### src/rtl/key_mode_if.sv
// ============================================================================
// Module   : key_mode_if
// Brief    : Key level in, key events plus mode/pause state out.
// Revision : 1.0 - initial release
// ============================================================================
`default_nettype none

interface key_mode_if #(
  parameter int MODE_W = 3
) ();
  logic              kp;       // debounced key level, 0 = pressed
  logic              short_p;
  logic              long_p;
  logic              rep_p;
  logic [MODE_W-1:0] mode;
  logic              pause;

  modport master (
    output kp,
    input  short_p, long_p, rep_p, mode, pause
  );

  modport slave (
    input  kp,
    output short_p, long_p, rep_p, mode, pause
  );
endinterface

`default_nettype wire

### src/rtl/key_mode_ctrl.sv
// ============================================================================
// Module   : key_mode_ctrl
// Brief    : Short/long key-press classifier driving rainbow MODE and PAUSE.
//            Optional auto-repeat while held is built when KEY_REPEAT_EN is defined.
// Revision : 1.0 - initial release
// ============================================================================
`default_nettype none

module key_mode_ctrl #(
  parameter int MODE_NUM   = 7,
  parameter int MODE_W     = 3,
  parameter int CNT_W      = 26,
  parameter int LONG_CYC   = 50_000_000,
  parameter int REPEAT_CYC = 12_500_000
) (
  input  logic       clk_i,
  input  logic       rst_ni,
  key_mode_if.slave  kb
);

  if (MODE_NUM < 2 || MODE_NUM > (1 << MODE_W) || LONG_CYC < 1 || REPEAT_CYC < 1)
  begin : g_bad_params
    $error("key_mode_ctrl: illegal parameter combination");
  end

  localparam logic [CNT_W-1:0]  LONG_LIM  = CNT_W'(LONG_CYC);
  localparam logic [MODE_W-1:0] MODE_LAST = MODE_W'(MODE_NUM - 1);

  typedef enum logic [1:0] {
    ST_IDLE  = 2'd0,
    ST_PRESS = 2'd1,
    ST_HELD  = 2'd2
  } state_e;

  state_e            state_q;
  logic              kp_q;
  logic [CNT_W-1:0]  hold_cnt_q, hold_cnt_d;
  logic [MODE_W-1:0] mode_q, mode_d;
  logic              pause_q;
  logic              short_q;
  logic              long_q;
  logic              key_press;

`ifdef KEY_REPEAT_EN
  localparam logic [CNT_W-1:0] REP_LIM = CNT_W'(REPEAT_CYC);
  logic [CNT_W-1:0] rep_cnt_q, rep_cnt_d;
  logic             rep_q;
`endif

  // kp_q resets low, so a key already down at reset never looks like a fresh press
  assign key_press = ~kb.kp & kp_q;

  always_comb begin
    hold_cnt_d = (&hold_cnt_q) ? hold_cnt_q : hold_cnt_q + CNT_W'(1);
    mode_d     = (mode_q == MODE_LAST) ? '0 : mode_q + MODE_W'(1);
`ifdef KEY_REPEAT_EN
    rep_cnt_d  = rep_cnt_q + CNT_W'(1);
`endif
  end

  always_ff @(posedge clk_i) begin
    if (!rst_ni) begin
      state_q    <= ST_IDLE;
      kp_q       <= 1'b0;
      hold_cnt_q <= '0;
      mode_q     <= '0;
      pause_q    <= 1'b0;
      short_q    <= 1'b0;
      long_q     <= 1'b0;
`ifdef KEY_REPEAT_EN
      rep_cnt_q  <= '0;
      rep_q      <= 1'b0;
`endif
    end else begin
      kp_q    <= kb.kp;
      short_q <= 1'b0;
      long_q  <= 1'b0;
`ifdef KEY_REPEAT_EN
      rep_q   <= 1'b0;
`endif
      case (state_q)
        ST_IDLE: begin
          if (key_press) begin
            hold_cnt_q <= CNT_W'(1);
            if (LONG_LIM <= CNT_W'(1)) begin
              state_q <= ST_HELD;
              long_q  <= 1'b1;
              pause_q <= ~pause_q;
`ifdef KEY_REPEAT_EN
              rep_cnt_q <= '0;
`endif
            end else begin
              state_q <= ST_PRESS;
            end
          end
        end

        ST_PRESS: begin
          if (kb.kp) begin
            state_q    <= ST_IDLE;
            hold_cnt_q <= '0;
            short_q    <= 1'b1;
            mode_q     <= mode_d;
          end else begin
            hold_cnt_q <= hold_cnt_d;
            if (hold_cnt_d >= LONG_LIM) begin
              state_q <= ST_HELD;
              long_q  <= 1'b1;
              pause_q <= ~pause_q;
`ifdef KEY_REPEAT_EN
              rep_cnt_q <= '0;
`endif
            end
          end
        end

        ST_HELD: begin
          // The press was consumed by LONG_P; release just re-arms the detector
          if (kb.kp) begin
            state_q    <= ST_IDLE;
            hold_cnt_q <= '0;
`ifdef KEY_REPEAT_EN
            rep_cnt_q  <= '0;
`endif
          end else begin
            hold_cnt_q <= hold_cnt_d;
`ifdef KEY_REPEAT_EN
            if (rep_cnt_d >= REP_LIM) begin
              rep_cnt_q <= '0;
              rep_q     <= 1'b1;
              mode_q    <= mode_d;
            end else begin
              rep_cnt_q <= rep_cnt_d;
            end
`endif
          end
        end

        default: begin
          state_q    <= ST_IDLE;
          hold_cnt_q <= '0;
        end
      endcase
    end
  end

  assign kb.short_p = short_q;
  assign kb.long_p  = long_q;
  assign kb.mode    = mode_q;
  assign kb.pause   = pause_q;
`ifdef KEY_REPEAT_EN
  assign kb.rep_p   = rep_q;
`else
  assign kb.rep_p   = 1'b0;
`endif

endmodule

`default_nettype wire

### src/flat_wrapper.sv
// flat-port wrapper written by rule: the top's interface ports become plain ports
module key_mode_ctrl_flat 
#(
  parameter int MODE_NUM   = 7,
  parameter int MODE_W     = 3,
  parameter int CNT_W      = 26,
  parameter int LONG_CYC   = 50_000_000,
  parameter int REPEAT_CYC = 12_500_000
)
  (clk_i, rst_ni, kb_kp, kb_short_p, kb_long_p, kb_rep_p, kb_mode, kb_pause);
  key_mode_if #(.MODE_W(MODE_W)) kb_i ();
  input  logic clk_i;
  input  logic rst_ni;
  input wire logic [$bits(kb_i.kp)-1:0] kb_kp;
  output wire logic [$bits(kb_i.short_p)-1:0] kb_short_p;
  output wire logic [$bits(kb_i.long_p)-1:0] kb_long_p;
  output wire logic [$bits(kb_i.rep_p)-1:0] kb_rep_p;
  output wire logic [$bits(kb_i.mode)-1:0] kb_mode;
  output wire logic [$bits(kb_i.pause)-1:0] kb_pause;
  assign kb_i.kp = kb_kp;
  assign kb_short_p = kb_i.short_p;
  assign kb_long_p = kb_i.long_p;
  assign kb_rep_p = kb_i.rep_p;
  assign kb_mode = kb_i.mode;
  assign kb_pause = kb_i.pause;
  key_mode_ctrl #(.MODE_NUM(MODE_NUM), .MODE_W(MODE_W), .CNT_W(CNT_W), .LONG_CYC(LONG_CYC), .REPEAT_CYC(REPEAT_CYC)) u_core (.clk_i(clk_i), .rst_ni(rst_ni), .kb(kb_i));
endmodule
### config.mk
export PLATFORM = asap7
export DESIGN_NAME = key_mode_ctrl_flat
export DESIGN_NICKNAME = d
export VERILOG_FILES = /design/src/rtl/key_mode_if.sv /design/src/rtl/key_mode_ctrl.sv /design/src/flat_wrapper.sv
export SDC_FILE = /design/constraint.sdc
export NUM_CORES = 1
export LEC_CHECK = 0
export ABC_AREA = 1
export BUFFER_PORTS_ARGS = -buffer_cell BUFx2_ASAP7_75t_R
export CAP_MARGIN = 20
export CORE_ASPECT_RATIO = 0.5
export CORE_MARGIN = 1.2
export CORE_UTILIZATION = 50
export CORNER = BC
export DETAILED_ROUTE_END_ITERATION = 8
export GPL_ROUTABILITY_DRIVEN = 0
export PLACE_DENSITY_LB_ADDON = 0.15
export SLEW_MARGIN = 0
export SYNTH_ARGS = -nofsm -noshare
export SYNTH_HDL_FRONTEND = slang
export SYNTH_SLANG_ARGS = --single-unit
### constraint.sdc
# times in ps, capacitances in fF
create_clock -name clk_i -period 790 [get_ports clk_i]
set_clock_uncertainty 15 [all_clocks]
set_input_delay 39.5 -clock clk_i [delete_from_list [all_inputs] [get_ports clk_i]]
set_output_delay 39.5 -clock clk_i [all_outputs]
set_load 5 [all_outputs]
==> results of run 1 <==
[where the power goes]
group          leakage [nW]  switching [W]  internal [W]
Combinational          17.2     0.00000772    0.00000280
Sequential             5.76    0.000000816     0.0000677
Clock                 0.745      0.0000245     0.0000273
[flip-flops by register name, summed over array words and instances, names as in the netlist]
register,count
u_core.state_q,2
u_core.kb.long_p,1
u_core.kb.pause,1
u_core.kb.mode,3
u_core.hold_cnt_q,26
u_core.kb.short_p,1
u_core.kp_q,1
[metrics by stage]
| step | total power [W] | hold slack, ps |
|---|---|---|
| 2_1_floorplan | 0.00007983 | 23.93 |
| 4_1_cts | 0.0001314 | 9.713 |
| 3_5_place_dp | 0.00008136 | 25.24 |
| 5_1_grt | 0.0001341 | 10.53 |
| 6_report | 0.0001309 | 10.63 |
| 3_3_place_gp | 0.00008133 | 25.52 |
[per-layer routing]
layer | global-route usage | up-vias | wire [um] | share of wire
M1 | - | 1055 | - | -
M2 | 0.1853 | 1421 | 326 | 0.47
M3 | 0.1343 | 106 | 304 | 0.44
M4 | 0.02315 | 15 | 53 | 0.076
M5 | 0.01139 | 0 | 9 | 0.013
M6 | 0 | 0 | 0 | 0
M7 | 0 | - | 0 | 0
[critical path: stages (launching register included)]
cell and delay, ps:
DFFHQNx1 49, NOR2x2 22, NAND2x2 24, NOR2x2 18, NAND2x2 22, NOR2x2 27
INVx6 21, OAI21x1 15, NAND2x1 16, NOR2x2 12, NAND3x1 19, AOI21x1 16
AND2x4 20, NOR2x2 6
[path summary, 6_finish.rpt]
| kind | start | endpoint | slack (ps) | cells past startpoint |
|---|---|---|---|---|
| setup / recovery | u_core.hold_cnt_q[1]$_SDFFE_PN0P_ | u_core.kb.pause$_SDFFE_PN0P_ | 472 | 13 |
| hold / removal | kb_kp | u_core.kb.short_p$_SDFF_PN0_ | 11 | 3 |
| setup reg to reg | u_core.hold_cnt_q[1]$_SDFFE_PN0P_ | u_core.kb.pause$_SDFFE_PN0P_ | 472 | 13 |
| hold reg to reg | u_core.kb.mode[1]$_SDFFE_PN0P_ | u_core.kb.mode[1]$_SDFFE_PN0P_ | 26 | 1 |
[area by class of cell]
class	instances	area, um^2	share of cell area
inverters	41	1.866	0.04715
repair buffers	9	0.6561	0.01657
multi-input cells	239	24.60	0.6214
tie cells	1	0.04374	0.001105
flip-flops and latches	35	10.21	0.2578
well taps	44	1.283	0.03241
clock inverters	1	0.07290	0.001842
clock buffers	7	0.8602	0.02173
[cells by family (layout without fill, tap and decap cells)]
group	after synthesis	in the layout
xor+xnor	5	5
other cells	1	1
simple gates	162	162
flops	35	35
buf+inv	50	58
compound gates	72	72
[cell usage in the layout (no fill, tap or decap), drive strengths merged, types with 15 or more instances in the layout]
| master | instances |
|---|---|
| INV | 42 |
| BUF | 16 |
| DFFHQN | 35 |
| AOI21 | 17 |
| OA21 | 16 |
| NOR2 | 59 |
| OAI21 | 17 |
| AND2 | 18 |
| AO21 | 15 |
| AND3 | 19 |
| NAND2 | 49 |
==> key figures, run 1 <==
Cells and area
  – Final #Nets: 335
  – Final core occ: 0.5461
  – Share of cells above drive strength 1: 0.2222
  – Fin area: 39.58 um^2
  – Area delta synth->final: 5.396%
  – Filler cells: 403
  – N_diodes: 0
  – Non-filler cells, final: 377

Pwr
  – Static Leak: 23.69 nW
  – Power density over cell area: 3306 mW/mm^2
  – Max VDD drop: 1072 uV

Floorplanning
  – Core Rows: 22
  – Die X: 14.66 um
  – Initial Utilization: 0.5181
  – Die area: 125.0 um^2
  – Io pins: 10
  – Placeable Area: 72.49 um^2
  – Die H: 8.528 um

CTS
  – Total CTS buffers: 5
  – Reg clk slew, reported paths: 17 ps
  – H-tree Lvls: 2
  – TritonCTS clock tree: done
  – Later-pin clock latency in the skew report: 42 ps
  – Post_cts resized: 0
  – CTS max path bufs: 2
  – Clk root buf: BUFx4
  – Clock sinks: 35
  – Post CTS Setup Buffer Count: 0
  – CTS Hold Bufs: 1

Synth
  – Cell Area, Synth: 37.56 um^2
  – Simple-Gate Fraction of Synth Area: 0.4216
  – Cells after Synth: 325
  – Seq cells post-synth: 35
  – Area leader, netlist: DFFHQNx1
  – Synth top area cells: DFFHQNx1 (27%), NOR2x1 (12%), NAND2x1 (10%), AOI21x1 (5.3%), OAI21x1 (5.3%)
  – Synth async-reset ratio: 0
  – Syn Area/Cell: 0.1156 um^2
  – Synth warnings: 1
  – Post-Synthesis Net Count: 328
  – Post-synthesis xor/xnor area fraction: 0.02135
  – Compound-gate portion of the synthesized area: 0.2120
  – Largest family of logic cells by synthesized area: simple AND/OR/NAND/NOR gates
  – Top-area cell type share of the netlist area: 0.2717
  – Post-synth top cells: NOR2x1 (51), NAND2x1 (45), INVx1 (40)
  – Adder-cell share of the synthesized area: 0
  – Synth cell types: 31
  – Most frequent cell after synthesis: NOR2x1
  – Ys flop type: DFFHQNx1
  – Register area share after synthesis: 0.2717

STA
  – Unrepaired setup endpoints after global routing: false
  – Tmin final: 318.5 ps
  – Slew HR: 0.6179
  – Slew @ Worst Pin: 122.3 ps
  – Final setup violation count: 0
  – Final period utilization: 0.4031
  – Slack of the critical path: 471.5 ps
  – FMAX: 3.140 GHz
  – Setup TNS: 0 ps
  – Final-report max-slew violation count: 0
  – Hold Vio Cnt, Final: 0

Global routing
  – First-pass GRT wire length: 1.138 mm
  – Largest net degree at the start of global routing: 24
  – GRT overflow: 0
  – Number of global-route vias before repair: 2,372
  – Tot GR Track Use: 0.07324

Route
  – Vias per std cell: 6.889
  – First-pass DRT Iterations: 4
  – Number of remaining DRC errors: 0
  – First DRT Iteration DRCs: 23
  – Routed wire per std cell: 1.841 um
  – Drt total wl: 694 um
  – Final ANT Viol Nets: 0
  – Vias: 2,597

Min path
  – Class of the worst hold path: in -> reg

Placement
  – Port buffer count: 8
  – Placed insts: 368
  – Pre-CTS setup slack: 470.9 ps
  – Placed cell areas: 38.58 um^2
  – Dpl hpwl: 534.7 um

Setup path
  – CP Capture Type: flop
  – Worst-path maximum fanout: 16
  – WP data arrival: 338 ps
  – Critical Path RT: 810 ps
  – WS Path Type: reg -> reg
  – Worst setup SP type: flop

Job
  – Max-cap violations: 0

Status
  – Status: complete, no violations
No activity file was read; power rests on OpenSTA's default activity.
==> inputs of run 2 (changes only) <==
- clock period: 790 -> 311 ps (I/O delays scaled with it)
==> key figures, run 2 (synthesized netlist as in run 1, its figures left out) <==
CTS
  – Clock sinks: 35 (unchanged)
  – H-tree Lvls: 2 (unchanged)
  – TritonCTS clock tree: done
  – Reg clk slew, reported paths: 18 ps (about the same)
  – Post_cts resized: 0 (unchanged)
  – CTS Hold Bufs: 4 (+3)
  – Later-pin clock latency in the skew report: 43 ps (about the same)
  – Post CTS Setup Buffer Count: 0 (unchanged)
  – CTS max path bufs: 2 (unchanged)
  – Clk root buf: BUFx4
  – Total CTS buffers: 5 (unchanged)

STA
  – Slew HR: 0.7926 (+0.1747)
  – Tmin final: 292.7 ps (-25.80 ps)
  – Final setup violation count: 0 (unchanged)
  – FMAX: 3.417 GHz (+8.8%)
  – Final period utilization: 0.9411 (+0.5379)
  – Final-report max-slew violation count: 0 (unchanged)
  – Setup TNS: 0 ps (unchanged)
  – Hold Vio Cnt, Final: 0 (unchanged)
  – Slew @ Worst Pin: 66.37 ps (-55.91 ps)
  – Unrepaired setup endpoints after global routing: false

Cells and area
  – N_diodes: 0 (unchanged)
  – Area delta synth->final: 11.34%
  – Top reg by flops: u_core.hold_cnt_q
  – Non-filler cells, final: 403 (+6.9%)
  – Max FFs per register: 26 (unchanged)
  – Register Area: 10.21 um^2 (unchanged)
  – Final #Nets: 361 (+7.8%)
  – Filler cells: 405 (+0.50%)
  – Most frequent cells in the layout: NOR2x1 (51), NAND2x1 (45), INVx1 (40), DFFHQNx1 (35), BUFx3 (23)
  – Most common cell after layout, fill and taps aside: NOR2x1
  – Multi-input gate area: 24.60 um^2 (unchanged)
  – Share of cells above drive strength 1: 0.2786 (+0.05633)

Pwr
  – Comb pwr share: 0.087 (+0.007)
  – Clk pwr share: 0.394 (-0.002)
  – Power density over cell area: 8019 mW/mm^2 (+140%)
  – Static Leak: 27.15 nW (+15%)
  – Internal power: 0.0002502 W (+160%)
  – Sw Pwr: 0.00008510 W (+160%)
  – Sequential share of power: 0.519 (-0.004)
  – Max VDD drop: 2605 uV (+140%)
  – Switching Fraction: 0.2538 (+0.001325)

Route
  – First DRT Iteration DRCs: 19 (-17%)
  – Drt total wl: 730 um (+5.2%)
  – First-pass DRT Iterations: 2 (-2)
  – Number of remaining DRC errors: 0 (unchanged)
  – Routed wire per std cell: 1.811 um (-1.6%)
  – Vias: 2,712 (+4.4%)
  – Vias per std cell: 6.730 (-2.3%)
  – Final ANT Viol Nets: 0 (unchanged)

Setup path
  – WS Path Type: reg -> reg
  – CP top delay family: simple AND/OR/NAND/NOR gates
  – Crit-path cells: NOR2x2 -> NAND2x2 -> BUFx3 -> NOR3x1 -> NAND2x1 -> NOR3x1 -> XOR2x2 -> NOR2x2 -> NAND3x1 -> AOI21x1 -> AND2x4 -> NOR2x2
  – Worst-path maximum fanout: 5 (-11)
  – Critical Path RT: 331 ps (-478 ps)
  – CP Capture Type: flop
  – Largest stage delay, worst path: 51 ps (+2 ps)
  – CP endpoint: u_core.kb.pause$_SDFFE_PN0P_
  – Crit. Startpoint: u_core.hold_cnt_q[0]$_SDFFE_PN0P_
  – Worst reg2reg startpoint: u_core.hold_cnt_q[0]$_SDFFE_PN0P_
  – Instance count on the critical path: 12 (-1)
  – R2R depth: 12 (-1)
  – Reg2reg end: u_core.kb.pause$_SDFFE_PN0P_
  – Worst setup SP type: flop
  – WP data arrival: 313 ps (-25 ps)
  – WP buf/inv: 1 (unchanged)
  – Reg-to-reg slack, setup: 18 ps (-453 ps)
  – Slowest CP cell: DFFHQNx1
  – Most used cell, CP: NOR2x2

Global routing
  – First-pass GRT wire length: 1.192 mm (+4.7%)
  – GRT overflow: 0 (unchanged)
  – Number of global-route vias before repair: 2,502 (+5.5%)
  – Largest net degree at the start of global routing: 24 (unchanged)
  – Tot GR Track Use: 0.07694 (+0.003694)

Job
  – Max-cap violations: 0 (unchanged)

Floorplanning
  – Placeable Area: 72.49 um^2 (unchanged)
  – Initial Utilization: 0.5181 (unchanged)
  – Io pins: 10 (unchanged)
  – Die H: 8.528 um (unchanged)
  – Die area: 125.0 um^2 (unchanged)
  – Core Rows: 22 (unchanged)
  – Die X: 14.66 um (unchanged)

Status
  – Status: complete, no violations

Min path
  – Hold Crit Depth: 4 (+1)
  – Class of the worst hold path: in -> reg

Placement
  – Dpl hpwl: 562.3 um (+5.2%)
  – Placed insts: 391 (+6.3%)
  – Port buffer count: 8 (unchanged)
==> run 2: changes by cell type in the layout (fill, tap and decap cells not counted) <==
cell   change
BUFx3     +23
BUFx2      +3
==> run 2: metrics by stage <==
| stage | worst slack, ps | hold slack, ps | power [W] | util | area (um^2) |
|---|---|---|---|---|---|
| 6_report | 18.33 | 0.8852 | 0.0003353 | 0.5768 | 41.82 |
| 3_3_place_gp | 18.09 | 19.99 | 0.0002079 | 0.5599 | 40.59 |
| 4_1_cts | 20.91 | 0.04854 | 0.0003367 | 0.5768 | 41.82 |
| 3_5_place_dp | 17.74 | 20.03 | 0.0002082 | 0.5599 | 40.59 |
| 5_1_grt | 8.050 | 0.01491 | 0.0003429 | 0.5768 | 41.82 |
| 2_1_floorplan | 15.67 | -0.02176 | 0.0002027 | - | 37.56 |
==> run 2: per-layer routing <==
layer,GRT usage,wire [um]
M3,0.1530,344
M7,0,0
M6,0,0
M2,0.1799,322
M5,0.01317,8
M4,0.02506,55
==> run 2: worst reg2reg max path: stages (launching register included) <==
cell and delay, ps:
DFFHQNx1 51, NOR2x2 20, NAND2x2 14, BUFx3 19
NOR3x1 15, NAND2x1 26, NOR3x1 20, XOR2x2 32
NOR2x2 11, NAND3x1 19, AOI21x1 16, AND2x4 20
NOR2x2 6
==> run 2: worst min path at each step <==
stage	startpoint	to	slack [ps]
floorplan	rst_ni	u_core.kb.pause$_SDFFE_PN0P_	-0.02
global placement	kb_kp	u_core.kb.short_p$_SDFF_PN0_	20
detailed placement	kb_kp	u_core.kb.short_p$_SDFF_PN0_	20
CTS	kb_kp	u_core.kp_q$_SDFF_PN0_	0.05
global route	kb_kp	u_core.kp_q$_SDFF_PN0_	0.01
finish	kb_kp	u_core.kp_q$_SDFF_PN0_	0.9
==> run 2: final cells by class <==
class,instances,area share
Tie cell,1,0.001046
Multi-Input combinational cell,239,0.5882
Sequential cell,35,0.2441
Clock buffer,7,0.02057
Clock inverter,1,0.001743
Tap cell,44,0.03068
Timing Repair Buffer,35,0.06904
Inverter,41,0.04463
==> run 2: power groups by stage <==
stage                     Clock [W]  Combinational (W)  Sequential, W
after floorplan                   0          0.0000227       0.000180
after global placement            0          0.0000276       0.000180
after detailed placement          0          0.0000279       0.000180
after CTS                  0.000134          0.0000289       0.000174
after global routing       0.000139          0.0000303       0.000174
final                      0.000132          0.0000290       0.000174
==> inputs of run 3 (changes only) <==
- RECOVER_POWER: default -> 100
==> key figures, run 3 (synthesized netlist as in run 1, its figures left out) <==
Status
  – Status: complete, no violations

STA
  – Setup TNS: 0 ps (unchanged)
  – Hold Vio Cnt, Final: 0 (unchanged)
  – Final setup violation count: 0 (unchanged)
  – Slew @ Worst Pin: 66.53 ps (+0.1558 ps)
  – FMAX: 3.383 GHz (-1.0%)
  – Final-report max-slew violation count: 0 (unchanged)
  – Tmin final: 295.6 ps (+2.951 ps)
  – Unrepaired setup endpoints after global routing: false
  – Slew HR: 0.7921 (about the same)
  – Final period utilization: 0.9505 (+0.009488)

Global routing
  – First-pass GRT wire length: 1.192 mm (unchanged)
  – Largest net degree at the start of global routing: 24 (unchanged)
  – GRT overflow: 0 (unchanged)
  – Number of global-route vias before repair: 2,502 (unchanged)
  – Tot GR Track Use: 0.07694 (unchanged)

Floorplanning
  – Die X: 14.66 um (unchanged)
  – Initial Utilization: 0.5181 (unchanged)
  – Die area: 125.0 um^2 (unchanged)
  – Io pins: 10 (unchanged)
  – Placeable Area: 72.49 um^2 (unchanged)
  – Die H: 8.528 um (unchanged)
  – Core Rows: 22 (unchanged)

Pwr
  – Static Leak: 26.90 nW (-0.92%)
  – Power density over cell area: 8045 mW/mm^2 (+0.33%)
  – Max VDD drop: 2605 uV (about the same)

Placement
  – Dpl hpwl: 562.3 um (unchanged)
  – Port buffer count: 8 (unchanged)

Job
  – Max-cap violations: 0 (unchanged)

Route
  – Drt total wl: 728 um (-0.27%)
  – Routed wire per std cell: 1.806 um (-0.27%)
  – First-pass DRT Iterations: 2 (unchanged)
  – Vias: 2,721 (+0.33%)
  – First DRT Iteration DRCs: 19 (unchanged)
  – Final ANT Viol Nets: 0 (unchanged)
  – Vias per std cell: 6.752 (+0.33%)
  – Number of remaining DRC errors: 0 (unchanged)

Setup path
  – Most used cell, CP: NOR2x2
  – Largest stage delay, worst path: 51 ps (about the same)
  – WP data arrival: 316 ps (+3 ps)
  – WS Path Type: reg -> reg
  – Critical Path RT: 331 ps (about the same)
  – Slowest CP cell: DFFHQNx1
  – Worst-path maximum fanout: 16 (+11)
  – Worst setup SP type: flop
  – CP Capture Type: flop
  – Crit-path cells: NOR2x2 -> NAND2x2 -> NOR2x2 -> NAND2x1 -> NOR2x2 -> INVx6 -> OAI21x1 -> NAND2x1 -> NOR2x2 -> NAND3x1 -> AOI21x1 -> AND2x4 -> NOR2x2

CTS
  – Later-pin clock latency in the skew report: 43 ps (about the same)
  – Post CTS Setup Buffer Count: 0 (unchanged)
  – Total CTS buffers: 5 (unchanged)
  – Reg clk slew, reported paths: 18 ps (about the same)
  – Clock sinks: 35 (unchanged)
  – Clk root buf: BUFx4
  – H-tree Lvls: 2 (unchanged)
  – TritonCTS clock tree: done
  – Post_cts resized: 0 (unchanged)
  – CTS max path bufs: 2 (unchanged)

Cells and area
  – N_diodes: 0 (unchanged)
  – Most common cell after layout, fill and taps aside: NOR2x1
  – Max FFs per register: 26 (unchanged)
  – Final core occ: 0.5746 (-0.002212)
  – Most frequent cells in the layout: NOR2x1 (51), NAND2x1 (46), INVx1 (40), DFFHQNx1 (35), BUFx3 (20)
  – Top reg by flops: u_core.hold_cnt_q
  – Area delta synth->final: 10.91%
  – Share of cells above drive strength 1: 0.2758 (-0.002786)
  – Filler cells: 407 (+0.49%)
  – Final #Nets: 361 (unchanged)

Min path
  – Class of the worst hold path: in -> reg
run 3: changes by cell type in the layout (fill, tap and decap cells not counted):
| cell | change |
|---|---|
| BUFx2 | +3 |
| NAND2x2 | -1 |
| AND2x4 | -1 |
| BUFx3 | -3 |
| AND2x2 | +1 |
| NAND2x1 | +1 |
run 3: repair_timing:
| item | in CTS | in global routing |
|---|---|---|
| hold buffers | 4 | 0 |
| endpoints found under the hold margin | 23 | 0 |
| endpoints found under the setup margin | 0 | 0 |
run 3: final cells by class:
cell class | count | area (um^2) | area share
flip-flops and latches | 35 | 10.21 | 0.2450
multi-input cells | 239 | 24.48 | 0.5877
repair buffers | 35 | 2.843 | 0.06825
clock buffers | 7 | 0.8602 | 0.02065
clock inverters | 1 | 0.07290 | 0.001750
tie cells | 1 | 0.04374 | 0.001050
well taps | 44 | 1.283 | 0.03080
inverters | 41 | 1.866 | 0.04480
run 3: final timing paths:
path / slack [ps] / cells after the start / end / from
hold reg to reg: 26 / 1 / u_core.kb.mode[1]$_SDFFE_PN0P_ / u_core.kb.mode[1]$_SDFFE_PN0P_
setup / recovery: 15 / 13 / u_core.kb.pause$_SDFFE_PN0P_ / u_core.hold_cnt_q[0]$_SDFFE_PN0P_
hold / removal: 0.9 / 4 / u_core.kp_q$_SDFF_PN0_ / kb_kp
setup reg to reg: 15 / 13 / u_core.kb.pause$_SDFFE_PN0P_ / u_core.hold_cnt_q[0]$_SDFFE_PN0P_
run 3: per-layer routing:
layer	GRT usage	vias up	wire length, um
M5	0.01317	0	8
M6	0	0	0
M7	0	-	0
M2	0.1799	1474	317
M3	0.1530	129	342
M4	0.02506	11	60
M1	-	1107	-
run 3: report_power, final:
group	switching, W	internal [W]	leakage (nW)	total [W]
logic	0.0000201	0.00000859	20.4	0.0000287
clock network	0.0000629	0.0000695	0.745	0.000132
registers	0.00000211	0.000172	5.76	0.000174
total	0.0000851	0.000250	26.9	0.000335
run 3: critical path: cells and delay by family, from the launching register on:
kind | cells | cell delay, ps
flops | 1 | 51
simple gates | 10 | 161
compound gates | 2 | 31
buf+inv | 1 | 20
run 3: per-stage QoR:
step	cell area (um^2)	power [W]	setup WS, ps	std cells	hold slack [ps]
floorplan	37.56	0.0002027	15.67	325	-0.02176
global placement	40.59	0.0002079	18.09	391	19.99
detailed placement	40.59	0.0002082	17.74	391	20.03
CTS	41.82	0.0003367	20.91	403	0.04854
global route	41.66	0.0003427	6.155	403	0.01491
finish	41.66	0.0003351	15.38	403	0.8659
